<file path="config.mk">
export PLATFORM = ihp-sg13g2
export DESIGN_NAME = multi_lane_stall_pipeline
export DESIGN_NICKNAME = d
export VERILOG_FILES = /design/src/rtl/multi_lane_stall_pipeline_pkg.sv /design/src/rtl/multi_lane_stall_pipeline_stage.sv /design/src/rtl/multi_lane_stall_pipeline.sv
export SDC_FILE = /design/constraint.sdc
export NUM_CORES = 1
export LEC_CHECK = 0
export ABC_AREA = 1
export BUFFER_PORTS_ARGS = -buffer_cell sg13g2_buf_2
export CORE_ASPECT_RATIO = 1.75
export CORE_MARGIN = 22
export CORE_UTILIZATION = 33
export CTS_BUF_LIST = sg13g2_buf_8
export CTS_CLUSTER_DIAMETER = 30
export DETAILED_ROUTE_END_ITERATION = 8
export PLACE_DENSITY = 0.53
export SLEW_MARGIN = 40
export SYNTH_ARGS = -nofsm -noshare
export SYNTH_HDL_FRONTEND = slang
export SYNTH_HIERARCHICAL = 1
export SYNTH_SLANG_ARGS = --single-unit
</file>
<file path="constraint.sdc">
create_clock -name clk -period 2.85 [get_ports clk]
set_input_delay 0.57 -clock clk [delete_from_list [all_inputs] [get_ports clk]]
set_output_delay 0.57 -clock clk [all_outputs]
set_load 0.01 [all_outputs]
</file>
<file path="src/rtl/multi_lane_stall_pipeline_pkg.sv">
// Shared types and helpers for the multi-lane stall pipeline.
//   DATA_W_DEF  : default lane data width
//   CNT_W_DEF   : default stall counter width
//   MAX_DATA_W  : widest lane the increment helper supports
//   stage_inc() : data + inc, computed at MAX_DATA_W; callers truncate
//   lane_stage_t: one stage slot (valid + data) at the default width
package multi_lane_stall_pipeline_pkg;

   localparam int DATA_W_DEF = 32;
   localparam int CNT_W_DEF  = 32;
   localparam int MAX_DATA_W = 64;

   typedef struct packed {
      logic                  valid;
      logic [DATA_W_DEF-1:0] data;
   } lane_stage_t;

   // Wraps modulo 2^MAX_DATA_W; truncating to the lane width keeps the
   // result modulo 2^DATA_W as well.
   function automatic logic [MAX_DATA_W-1:0] stage_inc(input logic [MAX_DATA_W-1:0] data,
                                                       input logic [MAX_DATA_W-1:0] inc);
      return data + inc;
   endfunction

endpackage

</file>
<file path="src/rtl/multi_lane_stall_pipeline_stage.sv">
// One valid+data register of a pipeline lane.
//   clk, reset   : clock, synchronous active-high reset
//   flush        : clears valid, data untouched
//   advance      : load from the previous stage (low = hold)
//   in_valid/in_data   : previous stage (or lane input)
//   out_valid/out_data : this stage's registered contents
module pipe_lane_stage
   import multi_lane_stall_pipeline_pkg::*;
#(
   parameter int                DATA_W    = DATA_W_DEF,
   parameter logic [DATA_W-1:0] STAGE_INC = 1
) (
   input  logic              clk,
   input  logic              reset,
   input  logic              flush,
   input  logic              advance,
   input  logic              in_valid,
   input  logic [DATA_W-1:0] in_data,
   output logic              out_valid,
   output logic [DATA_W-1:0] out_data
);

   logic              valid_q, valid_d;
   logic [DATA_W-1:0] data_q, data_d;

   always_comb begin
      valid_d = valid_q;
      data_d  = data_q;
      if (flush) begin
         valid_d = 1'b0;
      end else if (advance) begin
         valid_d = in_valid;
         // Bubbles leave the data register alone; its content is don't-care.
         if (in_valid) begin
            data_d = DATA_W'(stage_inc(MAX_DATA_W'(in_data), MAX_DATA_W'(STAGE_INC)));
         end
      end
   end

   always_ff @(posedge clk) begin
      if (reset) begin
         valid_q <= 1'b0;
         data_q  <= '0;
      end else begin
         valid_q <= valid_d;
         data_q  <= data_d;
      end
   end

   assign out_valid = valid_q;
   assign out_data  = data_q;

endmodule

</file>
<file path="src/rtl/multi_lane_stall_pipeline.sv">
// LANES x DEPTH datapath pipeline with one global stall shared by all lanes.
//   clk, reset   : clock, synchronous active-high reset
//   flush        : drop every in-flight item
//   in_valid     : per-lane input valid       in_data  : lane i at [i*DATA_W +: DATA_W]
//   in_ready     : global, = ~stall
//   out_valid    : per-lane final-stage valid out_data : same packing as in_data
//   out_ready    : per-lane downstream ready
//   stall_count  : saturating count of stalled cycles since reset
module multi_lane_stall_pipeline
   import multi_lane_stall_pipeline_pkg::*;
#(
   parameter int                DATA_W    = DATA_W_DEF,
   parameter int                DEPTH     = 4,
   parameter int                LANES     = 2,
   parameter logic [DATA_W-1:0] STAGE_INC = 1,
   parameter int                CNT_W     = CNT_W_DEF
) (
   input  logic                    clk,
   input  logic                    reset,
   input  logic                    flush,
   input  logic [LANES-1:0]        in_valid,
   input  logic [LANES*DATA_W-1:0] in_data,
   output logic                    in_ready,
   output logic [LANES-1:0]        out_valid,
   output logic [LANES*DATA_W-1:0] out_data,
   input  logic [LANES-1:0]        out_ready,
   output logic [CNT_W-1:0]        stall_count
);

   logic [DEPTH-1:0]  stg_valid [LANES];
   logic [DATA_W-1:0] stg_data  [LANES][DEPTH];
   logic              stall;
   logic [CNT_W-1:0]  cnt_q, cnt_d;

   // Stall looks only at registered out_valid, so in_ready never depends on in_valid.
   assign stall    = |(out_valid & ~out_ready);
   assign in_ready = ~stall;

   for (genvar l = 0; l < LANES; l++) begin : g_lane
      for (genvar k = 0; k < DEPTH; k++) begin : g_stage
         logic              src_valid;
         logic [DATA_W-1:0] src_data;
         if (k == 0) begin : g_head
            assign src_valid = in_valid[l];
            assign src_data  = in_data[l*DATA_W +: DATA_W];
         end else begin : g_body
            assign src_valid = stg_valid[l][k-1];
            assign src_data  = stg_data[l][k-1];
         end
         pipe_lane_stage #(
            .DATA_W    (DATA_W),
            .STAGE_INC (STAGE_INC)
         ) u_stage (
            .clk       (clk),
            .reset     (reset),
            .flush     (flush),
            .advance   (~stall),
            .in_valid  (src_valid),
            .in_data   (src_data),
            .out_valid (stg_valid[l][k]),
            .out_data  (stg_data[l][k])
         );
      end
      assign out_valid[l]                    = stg_valid[l][DEPTH-1];
      assign out_data[l*DATA_W +: DATA_W]    = stg_data[l][DEPTH-1];
   end

   always_comb begin
      cnt_d = cnt_q;
      if (stall && (cnt_q != {CNT_W{1'b1}})) begin
         cnt_d = cnt_q + 1'b1;
      end
   end

   always_ff @(posedge clk) begin
      if (reset) begin
         cnt_q <= '0;
      end else begin
         cnt_q <= cnt_d;
      end
   end

   assign stall_count = cnt_q;

endmodule

</file>
==> results.toml, run 1 <==
[run_status]
status = "complete, but fails checks"
violations = "max-fanout violations"

[cts]
cts_buffer_depth = 3
cts_tree = "done"
htree_levels = 4
cts.hold.buffers_added = 0
clkSinkCount = 296
insertion_delay_ns = 0.35
cts.root.buffer_cell = "buf_8"
numCtsBuffers = 95
clk_pin_slew_ns = 0.03
cts_resized = 0

[global_route]
grt_pass1_vias = 14200
antenna_found_initial = 0
grt-ovfl-total = 0
grt_first_pass_wirelength_um = 87700
grt_use_total_pct = 6.09
grt_max_degree = 17

[floorplanning]
start_util_pct = 33.3
die_h_um = 440
placementRows = 104
nWellTaps = 0
dieArea_mm2 = 0.119
die_x_um = 270
ios = 170
core_area_mm2 = 0.0889

[placement]
dp_hpwl_um = 43600
dp_cells = 2477
post_dp_cell_area_mm2 = 0.0337
routabilityCongestion = 0.503
dp_slack_ns = -0.116
port_buffers = 169

[setup_path]
slowest_delay_ns = 0.28
cpLargestDelayFamily = "simple AND/OR/NAND/NOR gates"
rr_startpoint = "g_lane[1].g_stage[2].u_stage/out_data[0]$_SDFFE_PP0P_"
cp-start-kind = "primary input"
reg2reg_depth = 15
timing.rr.end = "g_lane[1].g_stage[3].u_stage/out_data[31]$_SDFFE_PP0P_"
critical_path_buf_inv_count = 1
crit_top_cell = "nor3_2"
crit_type = "in -> reg"
slowest_stage = "nand3_1"
required_ns = 3.08
crit_path_cell_trace = "buf_2, nand2_2, nor3_2, nand4_1, nor3_2, nand4_1, nor3_2, nand4_1, nor3_2, nand3_1, nor3_2, nand3_1, nand2_1, nand2_2, nor2b_2, nor2b_1"
arrival_ns = 2.79
r2r_setup_slack_ns = 0.35
crit_fanout = 5
critPathCaptureType = "flop"

[power]
power.switching_uw = 1810
power_density_mw_per_mm2 = 293
intPower_uw = 8970
p_sw_share_pct = 16.8
power_leakage_uw = 3.39
p_total_uw = 10800
combPwrFrac_pct = 3.5
power_frac_seq_pct = 53.8
clockPowerShare_pct = 42.7
ir_drop_v = 0.00758

[timing]
finalWorstSetupSlack_ns = 0.288
drv_fanout = 1
skew_ns = 0.0143
min_period_ns = 2.56
min_period_over_period_pct = 89.9
worstMarginPinSlew_ns = 0.392
slew_violations = 0
setup_viol = 0
maxSlewHeadroom_pct = 84.4
hold_viol = 0
rsz0062_at_grt = "false"
max_freq_mhz = 390

[synth]
synth_cell_type_count = 29
seq_area_frac_synth_pct = 49.0
synth.area.top_cells = "dfrbpq_1 49%, a21oi_1 9.9%, o21ai_1 8.4%, xnor2_1 7.6%, inv_1 4.2%"
ys.flop_type = "dfrbpq_1"
yosys.area.top_type = "dfrbpq_1"
ys_warn_count = 11
ys_top_cells_by_count = "322 x a21oi_1, 296 x dfrbpq_1, 273 x o21ai_1"
yosysTopAreaCellShare_pct = 49.0
synth.avg_cell_area_um2 = 15.2
synthCells = 1944
ys_seq_elements = 296
yosysMostFrequentCell = "a21oi_1"
netlist_area_mm2 = 0.0296

[route]
via_per_inst = 5.16
wirelength_um = 55400
firstDrtPassIters = 4
drt_iter0_drc = 409
ant_nets = 0
wire_per_inst_um = 21.0
route.detailed.drc = 0
vias = 13600

[final_layout]
drive_gt1_share_pct = 16.1
area_delta_synth_final_pct = 24.5
n_antenna_cell = 0
layout.cells.non_filler = 2634
final_nets = 2648
fin_area_mm2 = 0.0368

[hold_path]
min_from = "g_lane[0].g_stage[0].u_stage/out_valid$_SDFFE_PP0P_"
hold_path.class = "reg -> reg"
holdPathEnd = "g_lane[0].g_stage[0].u_stage/out_valid$_SDFFE_PP0P_"
holdPathStages = 2

[flow_run]
drv_cap = 0
## per-stage QoR
stage          setup TNS [ns]  hold slack, ns  util (%)
2_1_floorplan               0           0.274         -
6_report                    0           0.295      41.4
4_1_cts                     0           0.297      41.4
3_3_place_gp         -0.00523           0.286      37.9
5_1_grt                     0           0.313      41.4
3_5_place_dp           -0.419           0.291      37.9
## power groups by stage
stage | registers [µW] | clock network (µW) | logic (µW)
global placement | 5850 | 0 | 366
CTS | 5800 | 4670 | 372
detailed placement | 5850 | 0 | 370
global route | 5810 | 4880 | 430
floorplan | 5830 | 0 | 252
finish | 5800 | 4600 | 375
## layout by cell type, fill, tap and decap left out, drive strengths merged
cell and count:
a21oi 322, a22oi 1, and2 16, buf 458
dfrbpq 296, inv 274, nand2 196, nand2b 73
nand3 66, nand3b 9, nand4 38, nor2 67
nor2b 22, nor3 63, nor4 9, o21ai 273
tiehi 296, xnor2 154, xor2 1
## worst max path at each step
| stage | from | endpoint | slack, ns | depth (start not counted) |
|---|---|---|---|---|
| 6_report | in_data[32] | g_lane[1].g_stage[0].u_stage/out_data[31]$_SDFFE_PP0P_ | 0.29 | 16 |
| 5_1_grt | in_data[32] | g_lane[1].g_stage[0].u_stage/out_data[31]$_SDFFE_PP0P_ | 0.01 | 16 |
| 4_1_cts | in_data[32] | g_lane[1].g_stage[0].u_stage/out_data[31]$_SDFFE_PP0P_ | 0.30 | 16 |
| 3_5_place_dp | in_data[32] | g_lane[1].g_stage[0].u_stage/out_data[31]$_SDFFE_PP0P_ | -0.12 | 16 |
| 2_1_floorplan | in_data[1] | g_lane[0].g_stage[0].u_stage/out_data[31]$_SDFFE_PP0P_ | 0.21 | 15 |
| 3_3_place_gp | in_data[32] | g_lane[1].g_stage[0].u_stage/out_data[31]$_SDFFE_PP0P_ | -0.004 | 16 |
## final cells by class
cell class                 count  area, µm²
clock inverter                36        265
fill                        5695      52100
clock buffer                 118       2780
tie                          296       2150
timing repair buffer         340       2840
inverter                     238       1320
multi-input combinational   1310      13000
sequential                   296      14500
## state kept, by name, summed over array words and instances (netlist names)
signal and cells:
stall_count 32, g_lane.g_stage.u_stage/out_data 256, g_lane.g_stage.u_stage/out_valid 8
## worst reg2reg max path, delay by kind of cell, from the launching register on
kind          cells  stage delay, ns
flops             1            0.23
simple gates     15            2.17
## repair_timing
| action | 4_1_cts | 5_1_grt |
|---|---|---|
| hold endpoints to repair | 0 | 0 |
| setup buffers | 0 | 3 |
| endpoints found under the setup margin | 0 | 5 |
## logic make-up (layout without fill, tap and decap cells)
family / Yosys count / after routing / share of synthesized area, %
buffers and inverters: 329 / 732 / 6.92
flip-flops: 296 / 296 / 49.0
AO/OA/AOI/OAI: 596 / 596 / 18.3
XOR/XNOR: 155 / 155 / 7.61
AND/OR/NAND/NOR: 559 / 559 / 17.9
other: 9 / 296 / 0.221
## per-layer routing
layer	global-route usage [%]	part of all wire, %	wire (µm)
Metal4	0	0.94	518
Metal2	15.5	57	31700
Metal5	0	0.011	6
Metal3	9.49	42	23200
Power figures use the tool's default switching activity.
==> run 2: changes to the inputs <==
- PLACE_DENSITY: 0.53 -> default
- PLACE_DENSITY_LB_ADDON: default -> 0.05
==> results.toml, run 2 (synthesized netlist as in run 1, its figures left out) <==
[run_status]
violations = "max-fanout violations"
status = "complete, but fails checks"

[floorplanning]
core_area_mm2 = 0.0889
ios = 170
die_h_um = 440
die_x_um = 270
start_util_pct = 33.3
nWellTaps = 0
dieArea_mm2 = 0.119
placementRows = 104

[power]
ir_drop_v = 0.00715
power_density_mw_per_mm2 = 283
power_leakage_uw = 3.38

[final_layout]
layout_commonest_cell = "a21oi_1"
final_nets = 2674
drive_gt1_share_pct = 15.9
n_antenna_cell = 0
largest_reg_flops = 256
area_delta_synth_final_pct = 24.2
layout_common_cells = "322 x a21oi_1, 296 x dfrbpq_1, 296 x tiehi"

[timing]
maxSlewHeadroom_pct = 85.3
rsz0062_at_grt = "false"
drv_fanout = 1
hold_viol = 0
worstMarginPinSlew_ns = 0.368
min_period_over_period_pct = 87.5
finalWorstSetupSlack_ns = 0.356
slew_violations = 0
min_period_ns = 2.49
skew_ns = 0.0121
holdWs_ns = 0.293
max_freq_mhz = 401
setup_viol = 0

[cts]
cts.root.buffer_cell = "buf_8"
clkSinkCount = 296
clk_pin_slew_ns = 0.03
cts_buffer_depth = 3
htree_levels = 4
numCtsBuffers = 94
insertion_delay_ns = 0.35
cts_tree = "done"

[setup_path]
reg2reg_depth = 14
arrival_ns = 2.72
critPathCaptureType = "flop"
required_ns = 3.07
crit_fanout = 5
crit_type = "reg -> reg"
cp-start-kind = "flop"

[route]
vias = 13400
wirelength_um = 57000
wire_per_inst_um = 21.5
metal2_length_um = 34500
firstDrtPassIters = 4
metal4RoutedLength_um = 461
wl_metal3_um = 22100
route.detailed.drc = 0
ant_nets = 0
drt_iter0_drc = 425
via_per_inst = 5.05

[placement]
routabilityCongestion = 0.502
port_buffers = 169
dp_slack_ns = -0.136
dp_hpwl_um = 45700

[global_route]
grt_max_degree = 17
grt_use_total_pct = 6.34
grt_pass1_vias = 13900
grt-ovfl-total = 0
grt_first_pass_wirelength_um = 89400
antenna_found_initial = 0

[flow_run]
drv_cap = 0

[hold_path]
hold_path.class = "reg -> reg"
holdPathStages = 2
## run 2: changes by cell type in the layout (fill, tap and decap cells not counted), sizes merged
cell  before  now
buf      458  472
inv      274  278
## run 2: path summary, 6_finish.rpt
path	from	to	slack [ns]
worst min register to register	g_lane[0].g_stage[0].u_stage/out_valid$_SDFFE_PP0P_	g_lane[0].g_stage[0].u_stage/out_valid$_SDFFE_PP0P_	0.29
worst max-delay path	g_lane[0].g_stage[0].u_stage/out_data[0]$_SDFFE_PP0P_	g_lane[0].g_stage[1].u_stage/out_data[30]$_SDFFE_PP0P_	0.36
worst max register to register	g_lane[0].g_stage[0].u_stage/out_data[0]$_SDFFE_PP0P_	g_lane[0].g_stage[1].u_stage/out_data[30]$_SDFFE_PP0P_	0.36
worst min-delay path	g_lane[0].g_stage[0].u_stage/out_valid$_SDFFE_PP0P_	g_lane[0].g_stage[0].u_stage/out_valid$_SDFFE_PP0P_	0.29
## run 2: timing repair
item | CTS | global route
hold buffers | 0 | 0
setup endpoints to repair | 0 | 9
setup buffers | 0 | 9
resized for setup | 0 | 0
## run 2: metrics by stage
stage               TNS (ns)  instance area, µm²  std cells  total power (µW)  util (%)
floorplan                  0               31600       2231              6090         -
global placement      -0.296               33900       2498              6220      38.1
detailed placement    -0.480               33900       2498              6220      38.1
CTS                        0               36600       2643             10500      41.2
global route               0               36700       2652             10700      41.3
finish                     0               36700       2652             10400      41.3
## run 2: layout make-up
type / instances / area (µm²)
repair buffers: 367 / 3060
clock buffers: 105 / 2480
flip-flops and latches: 296 / 14500
inverters: 238 / 1320
multi-input cells: 1310 / 13000
fillers: 5767 / 52200
tie cells: 296 / 2150
clock inverters: 40 / 272
## run 2: layer usage
metal	GRT usage (%)	share of wire (%)
Metal2	16.9	60
Metal3	9.20	39
Metal4	0.0466	0.81
Metal5	0	0
## run 2: report_power, final
group	internal, µW	switching [µW]	total [µW]
Sequential	5750	50.0	5800
Combinational	132	241	373
Clock	2750	1450	4210
## run 2: worst max-delay path: stages, from the launching register on
cell,delay (ns)
dfrbpq_1,0.23
nand2_2,0.10
nor3_2,0.14
nand4_1,0.24
nor3_2,0.16
nand4_1,0.19
nor3_2,0.17
nand4_1,0.19
nor3_2,0.18
nand3_1,0.23
nor3_2,0.20
nand3_1,0.14
nand2_1,0.06
nand2_1,0.06
a21oi_1,0.06
==> run 3: changes to the inputs <==
- ABC_AREA: 1 -> default
==> results.toml, run 3 <==
[route]
vias = 14400
drt_iter0_drc = 500
top_layer_used = "Metal4"
route.detailed.drc = 0
metal4RoutedLength_um = 602
wirelength_um = 61500
firstDrtPassIters = 4
wire_per_inst_um = 23.8
wl_metal3_um = 26500
via_per_inst = 5.55
ant_nets = 0
metal2_length_um = 34400

[setup_path]
critical_path_buf_inv_count = 5
reg2reg_depth = 10
crit_type = "in -> reg"
crit_fanout = 8
required_ns = 3.07
r2r_setup_slack_ns = 0.97
slowest_delay_ns = 0.33
rr_startpoint = "g_lane[0].g_stage[3].u_stage/out_valid$_SDFFE_PP0P_"
slowest_stage = "nor2_1"
cp-start-kind = "primary input"
cpLargestDelayFamily = "buffers and inverters"
crit_path_cell_trace = "buf_2, nand2b_1, nand2_1, inv_1, buf_1, nand2_1, nor2_1, buf_4, buf_1, o21ai_1, a21oi_1"
arrival_ns = 2.18
timing.rr.end = "g_lane[0].g_stage[0].u_stage/out_data[24]$_SDFFE_PP0P_"
critPathCaptureType = "flop"

[flow_run]
drv_cap = 0

[global_route]
grt_first_pass_wirelength_um = 95400
grt-ovfl-total = 0
grt_use_total_pct = 6.43
antenna_found_initial = 0
grt_pass1_vias = 14700
grt_max_degree = 17

[synth]
netlist_area_mm2 = 0.0310
yosys.area.top_type = "dfrbpq_1"
ys.flop_type = "dfrbpq_1"
synth_cell_type_count = 32
yosysTopAreaCellShare_pct = 46.8
ys_seq_elements = 296
ys_warn_count = 11
synth.area.top_cells = "dfrbpq_1 47%, xnor2_1 9.4%, a21oi_1 6.3%, o21ai_1 5.7%, nor2_1 4.6%"
synthCells = 1928
yosysMostFrequentCell = "dfrbpq_1"
synth.avg_cell_area_um2 = 16.1
seq_area_frac_synth_pct = 46.8
ys_top_cells_by_count = "296 x dfrbpq_1, 216 x a21oi_1, 200 x xnor2_1"

[timing]
min_period_ns = 1.96
max_freq_mhz = 511
drv_fanout = 1
hold_viol = 0
skew_ns = 0.0131
maxSlewHeadroom_pct = 79.0
worstMarginPinSlew_ns = 0.528
holdWs_ns = 0.302
slew_violations = 0
setup_viol = 0
finalSetupTns_ns = 0
finalWorstSetupSlack_ns = 0.894
rsz0062_at_grt = "false"
min_period_over_period_pct = 68.6

[final_layout]
final_nets = 2602
largest_reg_flops = 256
multi_input_area_mm2 = 0.0150
n_antenna_cell = 0
fill_cells = 5986
area_delta_synth_final_pct = 21.7
final-seq-area_mm2 = 0.0145
drive_gt1_share_pct = 14.4
layout_common_cells = "296 x dfrbpq_1, 296 x tiehi, 216 x a21oi_1"

[hold_path]
hold_path.class = "reg -> reg"
holdPathStages = 2
holdPathEnd = "g_lane[0].g_stage[1].u_stage/out_valid$_SDFFE_PP0P_"
min_from = "g_lane[0].g_stage[1].u_stage/out_valid$_SDFFE_PP0P_"

[cts]
cts_buffer_depth = 3
numCtsBuffers = 95
cts.hold.buffers_added = 0
postCtsSetupRepairBufs = 0
htree_levels = 4
insertion_delay_ns = 0.35
cts.root.buffer_cell = "buf_8"
cts_resized = 0
cts_tree = "done"
clkSinkCount = 296
clk_pin_slew_ns = 0.02

[floorplanning]
placementRows = 107
nWellTaps = 0
dieArea_mm2 = 0.124
core_area_mm2 = 0.0936
die_x_um = 276
die_h_um = 449
ios = 170
start_util_pct = 33.1

[run_status]
violations = "max-fanout violations"
status = "complete, but fails checks"

[power]
power_density_mw_per_mm2 = 281
p_total_uw = 10600
ir_drop_v = 0.00489
power_leakage_uw = 3.62

[placement]
dp_slack_ns = 0.475
routabilityCongestion = 0.529
dp_hpwl_um = 48100
port_buffers = 169
==> run 3: cell types whose count changed in the layout (fill, tap and decap cells not counted), sizes merged, moves of 47 or more <==
cell / before / now
nor4: 9 / 71
inv: 278 / 108
xor2: 1 / 48
nor3: 63 / 134
nand2: 196 / 86
nor2: 67 / 197
o21ai: 273 / 195
a21oi: 322 / 216
nand2b: 73 / 11
==> run 3: cell type report <==
type	count	area share, %
Tie cell	296	5.69
Inverter	62	0.894
Multi-Input combinational cell	1448	39.8
Timing Repair Buffer	332	7.46
Clock inverter	46	0.913
Sequential cell	296	38.4
Clock buffer	109	6.81
==> run 3: routing by layer <==
layer   global-route usage [%]  vias to the layer above
Metal1                       -                     7950
Metal2                    16.3                     6325
Metal3                    10.1                       86
Metal4                  0.0277                        0
Metal5                       0                        -
==> run 3: cells by family (layout without fill, tap and decap cells) <==
logic type / count (synthesis) / count (layout) / synth area share [%]
AND/OR/NAND/NOR: 775 / 775 / 24.0
AO/OA/AOI/OAI: 413 / 413 / 12.1
flip-flops: 296 / 296 / 46.8
XOR/XNOR: 248 / 248 / 11.6
buffers and inverters: 175 / 549 / 4.55
multiplexers: 12 / 12 / 0.702
other: 9 / 296 / 0.211
==> run 3: how the worst max path moves through the flow <==
stage | slack (ns) | start | cells after the start | end
global placement | 0.58 | out_ready[0] | 11 | g_lane[0].g_stage[0].u_stage/out_data[19]$_SDFFE_PP0P_
global route | 0.65 | g_lane[0].g_stage[3].u_stage/out_valid$_SDFFE_PP0P_ | 10 | g_lane[0].g_stage[0].u_stage/out_data[24]$_SDFFE_PP0P_
finish | 0.89 | out_ready[0] | 11 | g_lane[0].g_stage[0].u_stage/out_data[24]$_SDFFE_PP0P_
CTS | 0.87 | out_ready[0] | 11 | g_lane[0].g_stage[0].u_stage/out_data[24]$_SDFFE_PP0P_
floorplan | 1.14 | out_ready[0] | 9 | g_lane[0].g_stage[0].u_stage/out_data[1]$_SDFFE_PP0P_
detailed placement | 0.48 | out_ready[0] | 11 | g_lane[0].g_stage[0].u_stage/out_data[24]$_SDFFE_PP0P_
==> run 3: report_power, final <==
group | internal (µW) | switching (µW)
registers | 5750 | 78.8
logic | 139 | 227
clock network | 2880 | 1520
==> run 3: tightest hold or removal path: stages, from the launching register on <==
cell and delay [ns]:
dfrbpq_1 0.17, nand2b_1 0.04, a21oi_1 0.06
==> run 3: metrics by stage <==
stage	instance area, µm²	util, %	std cells
6_report	37700	40.3	2589
5_1_grt	37700	40.3	2589
4_1_cts	37700	40.3	2589
3_5_place_dp	34800	37.2	2434
3_3_place_gp	34800	37.2	2434
2_1_floorplan	33100	-	2215
